`config.mk`:
```
export PLATFORM = asap7
export DESIGN_NAME = alu_arbiter
export DESIGN_NICKNAME = d
export VERILOG_FILES = /design/src/rtl/alu_arbiter.sv
export SDC_FILE = /design/constraint.sdc
export NUM_CORES = 1
export LEC_CHECK = 0
export BUFFER_PORTS_ARGS = -buffer_cell BUFx2_ASAP7_75t_R
export CORE_UTILIZATION = 55
export CORNER = BC
export DETAILED_ROUTE_END_ITERATION = 8
export PLACE_DENSITY = 0.88
export SKIP_CTS_REPAIR_TIMING = 1
export SYNTH_ARGS = -nofsm -noshare
export SYNTH_HDL_FRONTEND = slang
export SYNTH_SLANG_ARGS = --single-unit
```
`constraint.sdc`:
```
# times in ps, capacitances in fF
create_clock -name clk -period 430 [get_ports clk]
set_input_delay 64.5 -clock clk [delete_from_list [all_inputs] [get_ports clk]]
set_output_delay 64.5 -clock clk [all_outputs]
set_load 3 [all_outputs]
```
`src/rtl/alu_arbiter.sv`:
```
// Two-requester front end for one shared combinational ALU: one operation in flight, IDLE/EXEC/RESP.
// Define ALU_ARB_RR_EN for round-robin tie breaking; the default is fixed priority to requester 0.
module alu_arbiter #(
  parameter int WIDTH = 32
) (
  input  logic             clk,
  input  logic             rst_n,
  input  logic             req0_valid,
  output logic             req0_ready,
  input  logic [WIDTH-1:0] req0_a,
  input  logic [WIDTH-1:0] req0_b,
  input  logic [2:0]       req0_op,
  input  logic             req1_valid,
  output logic             req1_ready,
  input  logic [WIDTH-1:0] req1_a,
  input  logic [WIDTH-1:0] req1_b,
  input  logic [2:0]       req1_op,
  output logic             resp0_valid,
  input  logic             resp0_ready,
  output logic             resp1_valid,
  input  logic             resp1_ready,
  output logic [WIDTH-1:0] resp_data,
  output logic [WIDTH-1:0] alu_a,
  output logic [WIDTH-1:0] alu_b,
  output logic [2:0]       alu_op,
  input  logic [WIDTH-1:0] alu_c
);

  typedef enum logic [1:0] {IDLE, EXEC, RESP} state_t;

  state_t           state_q, state_d;
  logic [WIDTH-1:0] a_q, b_q, data_q;
  logic [2:0]       op_q;
  logic             id_q;
  logic             gnt_vld, gnt_id, tie_id, acc, resp_hs;

`ifdef ALU_ARB_RR_EN
  logic last_q;

  // Reset value 1 hands requester 0 the first tie.
  always_ff @(posedge clk or negedge rst_n) begin
    if (!rst_n)   last_q <= 1'b1;
    else if (acc) last_q <= gnt_id;
  end

  assign tie_id = ~last_q;
`else
  assign tie_id = 1'b0;
`endif

  // rst_n gates the grant so ready stays low while reset is held, even with valid high.
  always_comb begin
    gnt_vld = rst_n && (state_q == IDLE) && (req0_valid || req1_valid);
    gnt_id  = (req0_valid && req1_valid) ? tie_id : req1_valid;
  end

  assign req0_ready = gnt_vld & ~gnt_id;
  assign req1_ready = gnt_vld &  gnt_id;
  assign acc        = gnt_vld;
  assign resp_hs    = (state_q == RESP) && (id_q ? resp1_ready : resp0_ready);

  always_comb begin
    state_d = state_q;
    case (state_q)
      IDLE:    if (acc)     state_d = EXEC;
      EXEC:                 state_d = RESP;
      RESP:    if (resp_hs) state_d = IDLE;
      default:              state_d = IDLE;
    endcase
  end

  always_ff @(posedge clk or negedge rst_n) begin
    if (!rst_n) begin
      state_q <= IDLE;
      a_q     <= '0;
      b_q     <= '0;
      op_q    <= '0;
      id_q    <= 1'b0;
      data_q  <= '0;
    end else begin
      state_q <= state_d;
      if (acc) begin
        a_q  <= gnt_id ? req1_a  : req0_a;
        b_q  <= gnt_id ? req1_b  : req0_b;
        op_q <= gnt_id ? req1_op : req0_op;
        id_q <= gnt_id;
      end
      if (state_q == EXEC) data_q <= alu_c;
    end
  end

  assign alu_a       = a_q;
  assign alu_b       = b_q;
  assign alu_op      = op_q;
  assign resp_data   = data_q;
  assign resp0_valid = (state_q == RESP) && !id_q;
  assign resp1_valid = (state_q == RESP) &&  id_q;

endmodule

```
After elaboration in Yosys (flattened, before gate mapping)

Index checks and enable logic that the tools add are counted.
W data, S select, Z words.

Flip-flop bits (word level): 102
Input bits: 172
Word-level logic and storage cells: 31

Equal/unequal tests: 4
Mux-type cells: 8
Bitwise gates (word level): 3
Reductions and logical operators: 10

Operators with widths:

| operator             | number |
|---|---|
| $mux W32             | 2 |
| $logic_and A1 B1 Y1  | 6 |
| $pmux W2 S3          | 1 |
| $mux W2              | 2 |
| $ne A2 B2 Y1 const B | 2 |
| $mux W3              | 1 |
| $and A1 B1 Y1        | 2 |
| $eq A2 B1 Y1 const B | 1 |
| $eq A2 B2 Y1 const B | 1 |
| $logic_not A2 Y1     | 1 |
| $mux W1              | 2 |
| $reduce_and A2 Y1    | 1 |
| $logic_not A1 Y1     | 1 |
| $logic_or A1 B1 Y1   | 1 |
| $not A1 Y1           | 1 |

Logic depth before layout (Yosys ltp)

Gate-level depths: netlist of the first run.

Word-level depth: 5
Mapped depth: 7
Mapped depth without buffers: 3

Least setup slack after synthesis of the first run

Ideal clock, no wire load.

Kind: input -> output
From: input rst_n
To: output req1_ready
Data arrival time: 147.1 ps
Data required time: 365.5 ps
Setup slack: 218.4 ps
Cell stages on the path: 4
Buffers on the path: 2
Path through: AND3x1 -> BUFx6f -> BUFx2 -> AND3x1

Cells in the longest elaborated chain, start to end: 3

RTL lines:

| what                              | RTL line | source |
|---|---|---|
| start: declaration                | 7        | `input logic rst_n,` |
| $logic_and A1 B1 Y1 (2 in series) | 53       | `gnt_vld = rst_n && (state_q == IDLE) && (req0_valid \|\| req1_valid);` |
| $and A1 B1 Y1                     | 58       | `assign req1_ready = gnt_vld & gnt_id;` |
| end: declaration                  | 14       | `output logic req1_ready,` |

No other way between the ends.

Worst setup path in the final report of the first run

From: register state_q[0]
To: register a_q[23] (netlist: alu_a[23])

Cells in the longest elaborated chain, start to end: 3

RTL lines:

| what                              | RTL line | source |
|---|---|---|
| start: declaration                | 31       | `state_t state_q, state_d;` |
| start signal: assignment          | 81       | `state_q <= state_d;` |
| $logic_not A2 Y1                  | 53       |  |
| $logic_and A1 B1 Y1 (2 in series) | 53       |  |
| end signal: assignment            | 83       | `a_q <= gnt_id ? req1_a : req0_a;` |
| end: declaration                  | 32       | `logic [WIDTH-1:0] a_q, b_q, data_q;` |

No other way between the ends.
A chain may end at the register's enable or synchronous reset.

==> run_results.csv, run 1 <==
group,metric,value,unit
global_route,grt_pass1_vias,6940,
synthesis,async_flop_share,100.0,%
sta,setup_viol,0,
pwr,p_leak,50.30,nW
setup_path,cp-end-kind,"register",
sta,tns,0,ps
sta,min_period,301.1,ps
detailed_routing,routed_wl,2167,um
synthesis,synth_common_cells,"INVx1, AND3x1, DFFASRHQNx1",
synthesis,synthTopCellsByArea,"DFFASRHQNx1, OA31x2, AND3x1, AO21x1, OA21x2",
setup_path,crit_buf_inv,1,
clock_tree,clkTransAtPathRegs,22,ps
run,cap_violations,0,
detailed_routing,routed_via_density,6.762,
pwr,total_power,1.940,mW
clock_tree,cts_tree,"done",
clock_tree,cts_buffers,9,
synthesis,yosys.area.top_type,"DFFASRHQNx1",
floorplan,die_x,14.68,um
setup_path,cp_top_family,"simple AND/OR/NAND/NOR gates",
setup_path,critPathKind,"register to register",
floorplan,io_pins,275,
sta,slew_violations,0,
global_route,grt_usage,12.18,%
sta,finalWorstSetupSlack,128.9,ps
clock_tree,clock_latency,49,ps
synthesis,ys_types,19,
sta,hold_viol,0,
synthesis,netlist_instances,615,
detailed_routing,first_iter_violations,195,
clock_tree,cts.path.max_buffers,2,
synthesis,dominantRegCellSynth,"DFFASRHQNx1",
sta,tightestPinTransition,145.6,ps
finish,diodes,0,
synthesis,yosysMostFrequentCell,"INVx1",
floorplan,rows,46,
placed_design,dp.cells,1034,
placed_design,dp_slack,136.5,ps
clock_tree,cts-root-buf,"BUFx4",
placed_design,portBuffers,274,
setup_path,cp-start-kind,"register",
floorplan,die_area,215.5,um2
placed_design,gp_congestion,0.5894,
detailed_routing,drc,0,
detailed_routing,top_layer_used,"M5",
synthesis,synth_top_area_share,43.72,%
floorplan,core,156.9,um2
clock_tree,clock-sinks,102,
setup_path,cp_cell_sequence,"AND3x2 > NAND2x2 > BUFx6f > OA31x2",
floorplan,fp.dieH,14.68,um
synthesis,seq_area_frac_synth,43.72,%
floorplan,start_util,56.35,%
setup_path,arrival,337,ps
detailed_routing,avgRoutedWirePerCell,2.064,um
pwr,ir_worst_vdd,4.526,mV
global_route,grt_pass1_wl,3390,um
setup_path,slowest_delay,72,ps
finish,layout.cells.non_filler,1050,
synthesis,avgSynthCellArea,0.1438,um2
global_route,grt_max_degree,103,
sta,slew-limit-headroom,54.50,%
setup_path,required,466,ps
sta,clock.fmax,3321,MHz
sta,fin_skew,3.483,ps
setup_path,slowest_stage,"NAND2x2",
clock_tree,htreeDepth,3,
synthesis,synthesis.area,88.44,um2
worst_hold_path,hp-class,"input port to register",
outcome,status,"completed",
sta,rsz0062_at_grt,"no",
placed_design,post-dp-hpwl,1573,um
detailed_routing,ant_nets,0,
detailed_routing,drt-pass1-iter-count,4,
global_route,overflow,0,
detailed_routing,detailroute.wirelength.m3,964,um
finish,area_growth,28.60,%
finish,drive_gt1_share,46.14,%
detailed_routing,wl_m2,650,um
sta,min_period_over_period,70.02,%
synthesis,yosys_warnings,1,
finish,final_nets,1125,
detailed_routing,wl_m4,410,um
synthesis,synth_seq_cells,102,
pwr,p_per_area,17060,nW/um2
detailed_routing,vias,7100,
setup_path,path_max_fanout,31,
## per-stage QoR
stage	hold slack (ps)	instance area [um2]	utilization [%]
finish	32.51	113.7	72.47
global route	28.62	113.7	72.47
CTS	31.67	113.7	72.47
detailed placement	47.60	111.9	71.27
global placement	47.51	111.9	71.27
floorplan	47.60	92.86	-
## path summary, 6_finish.rpt
path | startpoint | to | slack [ps] | cells after the start
max reg2reg | state_q[0] | alu_a[23] | 129 | 4
min | resp1_ready | state_q[1] | 33 | 3
max | state_q[0] | alu_a[23] | 129 | 4
min reg2reg | resp_data[29] | resp_data[29] | 48 | 2
min in group asynchronous | rst_n | resp_data[8] | 36 | 2
max in group asynchronous | rst_n | alu_b[5] | 349 | 2
## cell type report
class | count | area (um2)
fill | 809 | 43.20
multi-input combinational | 346 | 40.17
sequential | 102 | 38.67
timing repair buffer | 287 | 21.29
inverter | 105 | 4.593
tie | 102 | 4.461
tap | 92 | 2.683
clock buffer | 12 | 1.560
clock inverter | 4 | 0.3208
## flip-flops by register name (all words and copies together) (netlist names)
register,flops
alu_op,3
state_q,2
alu_a,32
id_q,1
alu_b,32
resp_data,32
## routing by layer
metal	up-vias	GRT usage, %
M2	3684	25.79
M7	-	0
M1	2661	-
M6	0	0
M3	609	22.98
M4	146	6.607
M5	0	4.868
## power by group
| part | switching [mW] | internal [mW] | total, mW |
|---|---|---|---|
| sequential | 0.0529 | 0.619 | 0.672 |
| clock | 0.121 | 0.0975 | 0.219 |
| combinational | 0.544 | 0.506 | 1.05 |
| total | 0.717 | 1.22 | 1.94 |
## kinds of logic (layout without fill, tap and decap cells)
family                 Yosys count  in the layout  share of synthesized area (%)
flip-flops                     102            102                          43.72
AO/OA/AOI/OAI                  236            236                          34.45
other                            1            102                        0.04946
buffers and inverters          166            408                          10.83
AND/OR/NAND/NOR                110            110                          10.95
## placed cells by master (no fill, tap or decap)
cell,netlist,final
NOR2x1,1,1
OA31x2,67,67
OR2x2,1,1
DFFASRHQNx1,102,102
BUFx4,0,9
AO21x1,100,100
AOI21x1,1,1
BUFx6f,3,3
AND3x1,103,102
AND2x2,2,2
INVx1,105,105
BUFx8,0,1
BUFx12,0,2
AND3x2,0,1
INVx3,0,2
BUFx2,50,274
NAND2x2,1,1
INVx4,0,2
TIEHIx1,1,102
NAND2x1,2,2
OA21x2,67,67
BUFx3,6,10
OAI21x1,1,1
## worst reg2reg max path, stage delays in order, from the launching register on
cell         delay (ps)
DFFASRHQNx1          55
AND3x2               48
NAND2x2              78
BUFx6f               57
OA31x2               51
Note: power is estimated with default switching activity, not from simulation.
==> run 2: changes to the inputs <==
--- a/config.mk
+++ b/config.mk
@@ -6,10 +6,10 @@
 export NUM_CORES = 1
 export LEC_CHECK = 0
 export BUFFER_PORTS_ARGS = -buffer_cell BUFx2_ASAP7_75t_R
-export CORE_UTILIZATION = 55
+export CORE_UTILIZATION = 51
 export CORNER = BC
 export DETAILED_ROUTE_END_ITERATION = 8
-export PLACE_DENSITY = 0.88
+export PLACE_DENSITY = 0.83
 export SKIP_CTS_REPAIR_TIMING = 1
 export SYNTH_ARGS = -nofsm -noshare
 export SYNTH_HDL_FRONTEND = slang
==> constraint.sdc (replaced) <==
# times in ps, capacitances in fF
create_clock -name clk -period 310 [get_ports clk]
set_input_delay 46.5 -clock clk [delete_from_list [all_inputs] [get_ports clk]]
set_output_delay 46.5 -clock clk [all_outputs]
set_load 3 [all_outputs]
==> run 2 against run 1 <==
Against the previous run:
- worst hold slack worse by 21 ps
- sequential share of layout area down 0.13 points
- clock skew increased by 0.73 ps
- cell area is 0.40% higher
- combinational power is 39% higher
- global-route usage shrank 0.45 points
- setup slack got worse by 57 ps
- count of clock-buffer cells in the layout stayed put
- sequential power up 39%
- clock power increased by 43%
- flip-flop and latch count unchanged
- total power grew 39%
- critical endpoint is now resp0_valid
- largest power group unchanged
==> run_results.csv, run 2 (synthesis gave the netlist of run 1 again) <==
group,metric,value,unit
setup_path,critPathKind,"register to output port",
setup_path,required,264,ps
sta,tightestPinTransition,181.1,ps
setup_path,cp-start-kind,"register",
pwr,total_power,2.705,mW
finish,diodes,0,
sta,fin_skew,4.215,ps
clock_tree,cts_buffers,9,
finish,final_nets,1128,
detailed_routing,routed_wl,2239,um
floorplan,die_area,230.1,um2
detailed_routing,vias,7181,
global_route,grt_usage,11.73,%
worst_hold_path,hp-class,"input port to asynchronous set/reset pin",
finish,layout_common_cells,"BUFx2, INVx1, AND3x1, DFFASRHQNx1, TIEHIx1",
clock_tree,cts_tree,"done",
floorplan,rows,48,
global_route,grt_pass1_wl,3422,um
finish,layout.cells.non_filler,1056,
clock_tree,clkTransAtPathRegs,23,ps
sta,tns,0,ps
sta,slew-limit-headroom,43.41,%
finish,multi_input_comb_area,40.17,um2
clock_tree,htreeDepth,3,
global_route,overflow,0,
clock_tree,cts-root-buf,"BUFx4",
sta,holdWs,11.93,ps
detailed_routing,avgRoutedWirePerCell,2.120,um
setup_path,cp-end-kind,"output port",
sta,min_period_over_period,76.76,%
detailed_routing,first_iter_violations,113,
setup_path,cp_top_family,"buffers and inverters",
floorplan,start_util,52.01,%
finish,utilization,67.15,%
floorplan,core,170.1,um2
sta,clock.fmax,4202,MHz
placed_design,gp_congestion,0.5968,
placed_design,dp.cells,1041,
pwr,ir_worst_vdd,5.219,mV
detailed_routing,ant_nets,0,
setup_path,arrival,191,ps
clock_tree,clock-sinks,102,
finish,regArea,38.67,um2
setup_path,slowest_stage,"DFFASRHQNx1",
finish,drive_gt1_share,46.25,%
finish,mostFrequentLayoutCell,"BUFx2",
finish,fillers,896,
setup_path,path_max_fanout,34,
setup_path,slowest_delay,46,ps
sta,min_period,238.0,ps
floorplan,fp.dieH,15.17,um
floorplan,die_x,15.17,um
global_route,grt_max_degree,103,
sta,hold_viol,0,
floorplan,io_pins,275,
clock_tree,clock_latency,50,ps
placed_design,post-dp-hpwl,1652,um
finish,area_growth,29.11,%
outcome,status,"completed",
detailed_routing,drt-pass1-iter-count,4,
sta,slew_violations,0,
pwr,p_leak,50.62,nW
global_route,grt_pass1_vias,6910,
pwr,p_per_area,23690,nW/um2
detailed_routing,routed_via_density,6.800,
setup_path,crit_buf_inv,3,
detailed_routing,drc,0,
clock_tree,cts.path.max_buffers,2,
sta,setup_viol,0,
run,cap_violations,0,
placed_design,portBuffers,274,
sta,rsz0062_at_grt,"no",
setup_path,cp_cell_sequence,"BUFx3 > INVx1 > AND3x1 > BUFx2",
==> run 2: changes by cell type in the layout (fill, tap and decap cells not counted), sizes merged <==
| cell | change |
|---|---|
| BUF | +3 |
| INV | -1 |
==> run 2: per-stage QoR <==
stage | setup WS (ps) | cell area, um2
floorplan | 124.9 | 92.86
global placement | 91.20 | 112.3
detailed placement | 91.63 | 112.3
CTS | 69.01 | 114.2
global route | 63.59 | 114.2
finish | 72.05 | 114.2
==> run 2: layout make-up <==
cell class              instances  area share, %
tie cells                     102          3.907
clock buffers                  12          1.417
flip-flops and latches        102          33.86
repair buffers                290          18.92
well taps                      96          2.451
clock inverters                 3         0.2426
inverters                     105          4.022
multi-input cells             346          35.18
==> run 2: metal layers <==
metal  wire length [um]  GRT usage (%)
M3                  991          21.81
M2                  697          24.61
M7                    0              0
M5                  167          5.458
M6                    0              0
M4                  383          6.331
==> run 2: report_power, final <==
part	total (mW)	internal (mW)	leakage, nW	switching [mW]
Clock	0.313	0.142	1.58	0.171
Sequential	0.934	0.859	12.2	0.0749
Combinational	1.46	0.704	36.9	0.754
Total	2.70	1.70	50.6	1.00
==> run 2: worst reg2reg max path: stages, from the launching register on <==
cell and delay, ps:
DFFASRHQNx1 55, AND3x2 31, NAND2x2 43, BUFx6f 42, OA31x2 42
==> run 2: final timing paths <==
path	to	startpoint	cells past startpoint	slack [ps]
min	resp_data[6]	rst_n	2	12
min in group clk	state_q[1]	resp1_ready	3	12
max in group asynchronous	resp_data[24]	rst_n	2	239
min reg2reg	resp_data[6]	resp_data[6]	2	48
max reg2reg	alu_b[28]	state_q[0]	4	84
max	resp0_valid	state_q[1]	4	72
==> run 3: changes to the inputs <==
--- a/config.mk
+++ b/config.mk
@@ -5,11 +5,12 @@
 export SDC_FILE = /design/constraint.sdc
 export NUM_CORES = 1
 export LEC_CHECK = 0
+export ABC_AREA = 1
 export BUFFER_PORTS_ARGS = -buffer_cell BUFx2_ASAP7_75t_R
-export CORE_UTILIZATION = 51
+export CORE_UTILIZATION = 52
 export CORNER = BC
 export DETAILED_ROUTE_END_ITERATION = 8
-export PLACE_DENSITY = 0.83
+export PLACE_DENSITY = 0.82
 export SKIP_CTS_REPAIR_TIMING = 1
 export SYNTH_ARGS = -nofsm -noshare
 export SYNTH_HDL_FRONTEND = slang
==> constraint.sdc (replaced) <==
# times in ps, capacitances in fF
create_clock -name clk -period 240 [get_ports clk]
set_input_delay 36 -clock clk [delete_from_list [all_inputs] [get_ports clk]]
set_output_delay 36 -clock clk [all_outputs]
set_load 3 [all_outputs]
==> run 3 against run 2 <==
Against the previous run:
- wire length is 5.3% higher
- sequential share of layout area is 4.6 points lower
- worst hold slack worse by 7.5 ps
- register-to-register slack worse by 52 ps
- non-clock buffer count is 35 higher
- die area is 11% higher
- flip-flop and latch count stayed put
- global-route usage is 0.64 points lower
==> run_results.csv, run 3 <==
group,metric,value,unit
outcome,status,"completed",
setup_path,slowest_delay,56,ps
setup_path,worst_r2r_path_depth,4,
finish,utilization,68.92,%
setup_path,timing.rr.start,"state_q[0]",
global_route,grt_max_degree,103,
worst_hold_path,hp-class,"input port to register",
synthesis,async_flop_share,100.0,%
pwr,total_power,3.643,mW
floorplan,die_x,16,um
setup_path,critPathKind,"register to output port",
pwr,p_leak,59.27,nW
synthesis,synthTopCellsByArea,"DFFASRHQNx1, OAI21x1, NAND3x1, INVx1, NAND2x1",
clock_tree,cts.path.max_buffers,2,
detailed_routing,vias,7932,
synthesis,synthesis.area,101.9,um2
setup_path,path_max_fanout,4,
pwr,p_per_area,27550,nW/um2
floorplan,die_area,256.0,um2
detailed_routing,first_iter_violations,196,
detailed_routing,detailroute.wirelength.m3,1085,um
global_route,overflow,0,
synthesis,avgSynthCellArea,0.1251,um2
sta,rsz0062_at_grt,"no",
synthesis,netlist_instances,815,
global_route,grt_pass1_vias,7392,
sta,hold_viol,0,
detailed_routing,routed_via_density,6.097,
finish,diodes,0,
finish,mostFrequentLayoutCell,"BUFx2",
detailed_routing,wl_m2,804,um
setup_path,rrSetupSlack,33,ps
synthesis,synth_seq_cells,102,
setup_path,r2r-end,"alu_b[25]",
synthesis,yosys.area.top_type,"DFFASRHQNx1",
setup_path,cp_cell_sequence,"NAND2x2 > NOR2x2 > AND2x2 > BUFx2",
synthesis,yosys_warnings,1,
finish,final_nets,1366,
detailed_routing,ant_nets,0,
setup_path,startpoint,"state_q[0]",
detailed_routing,routed_wl,2358,um
synthesis,synth_top_area_share,37.93,%
detailed_routing,drc,0,
sta,holdWs,4.436,ps
finish,area_growth,29.72,%
global_route,grt_usage,11.09,%
setup_path,cp-end-kind,"output port",
global_route,grt_pass1_wl,3720,um
clock_tree,cts_tree,"done",
floorplan,start_util,53.13,%
clock_tree,cts_buffers,9,
detailed_routing,wl_m4,344,um
setup_path,required,204,ps
clock_tree,clkTransAtPathRegs,28,ps
sta,fin_skew,3.922,ps
sta,clock.fmax,4709,MHz
sta,slew_violations,0,
setup_path,cp-start-kind,"register",
synthesis,seq_area_frac_synth,37.93,%
clock_tree,clock-sinks,102,
floorplan,core,191.8,um2
sta,tns,0,ps
clock_tree,htreeDepth,3,
placed_design,gp_congestion,0.5619,
detailed_routing,avgRoutedWirePerCell,1.812,um
sta,slew-limit-headroom,42.32,%
finish,drive_gt1_share,29.11,%
pwr,ir_worst_vdd,15.42,mV
run,cap_violations,0,
floorplan,io_pins,275,
finish,layout_common_cells,"BUFx2, INVx1, OAI21x1",
floorplan,rows,51,
setup_path,worstSetupEndpoint,"req1_ready",
clock_tree,cts-root-buf,"BUFx4",
synthesis,synth_common_cells,"INVx1, OAI21x1, DFFASRHQNx1",
synthesis,yosysMostFrequentCell,"INVx1",
placed_design,post-dp-hpwl,1739,um
synthesis,ys_types,16,
sta,min_period,212.4,ps
synthesis,dominantRegCellSynth,"DFFASRHQNx1",
sta,tightestPinTransition,184.6,ps
setup_path,slowest_stage,"DFFASRHQNx1",
detailed_routing,drt-pass1-iter-count,4,
clock_tree,clock_latency,50,ps
setup_path,arrival,176,ps
finish,fillers,1030,
placed_design,portBuffers,274,
floorplan,fp.dieH,16,um
sta,min_period_over_period,88.48,%
sta,setup_viol,0,
## run 3: changes by cell type in the layout (fill, tap and decap cells not counted), moves of 34 or more
cell     before  now
AND3x1      102    0
AO21x1      100    0
BUFx2       274  309
INVx1       105  237
NAND2x1       2   69
NAND3x1       0   67
NOR2x1        1   35
OA21x2       67    0
OA31x2       67    0
OAI21x1       1  206
## run 3: power breakdown
group | internal [mW] | switching, mW
Clock | 0.121 | 0.260
Sequential | 1.12 | 0.152
Combinational | 0.711 | 1.28
Total | 1.95 | 1.69
## run 3: worst min-delay path by stage
| stage | from | to | slack (ps) | cells past startpoint |
|---|---|---|---|---|
| floorplan | rst_n | alu_a[0] | 19 | 0 |
| global placement | resp_data[19] | resp_data[19] | 39 | 1 |
| detailed placement | resp_data[28] | resp_data[28] | 39 | 1 |
| CTS | alu_c[8] | resp_data[8] | -8 | 3 |
| global route | alu_c[27] | resp_data[27] | 1 | 4 |
| finish | alu_c[10] | resp_data[10] | 4 | 4 |
## run 3: cell type report
cell class	instances	area [um2]	share of cell area, %
clock buffers	9	0.9185	0.6947
clock inverters	7	1.633	1.235
inverters	240	10.56	7.983
multi-input cells	414	48.16	36.42
flip-flops and latches	102	38.67	29.24
well taps	102	2.974	2.249
tie cells	102	4.461	3.374
repair buffers	325	24.86	18.80
## run 3: critical path, delay by kind of cell (launching register included)
family                 cells  cell delay (ps)
buffers and inverters      1               16
and+or+nand+nor            3               52
DFF                        1               56
## run 3: through the flow
step	worst slack [ps]	std cells	cell area [um2]
floorplan	68.59	916	106.3
global placement	29.13	1250	127.1
detailed placement	27.60	1250	127.1
CTS	25.50	1266	129.7
global route	19.36	1301	132.2
finish	27.64	1301	132.2
## run 3: logic make-up (layout without fill, tap and decap cells)
| family | count (synthesis) | after routing | synth area share, % |
|---|---|---|---|
| simple gates | 176 | 176 | 19.95 |
| other cells | 1 | 102 | 0.04291 |
| buf+inv | 298 | 581 | 14.83 |
| flops | 102 | 102 | 37.93 |
| compound gates | 238 | 238 | 27.24 |
## run 3: routing by layer
metal,share of wire (%),up-vias,track usage (%)
M2,34,4104,25.09
M4,15,131,5.474
M6,0,0,0
M1,-,3110,-
M3,46,587,20.27
M7,0,-,0
M5,5.2,0,4.034
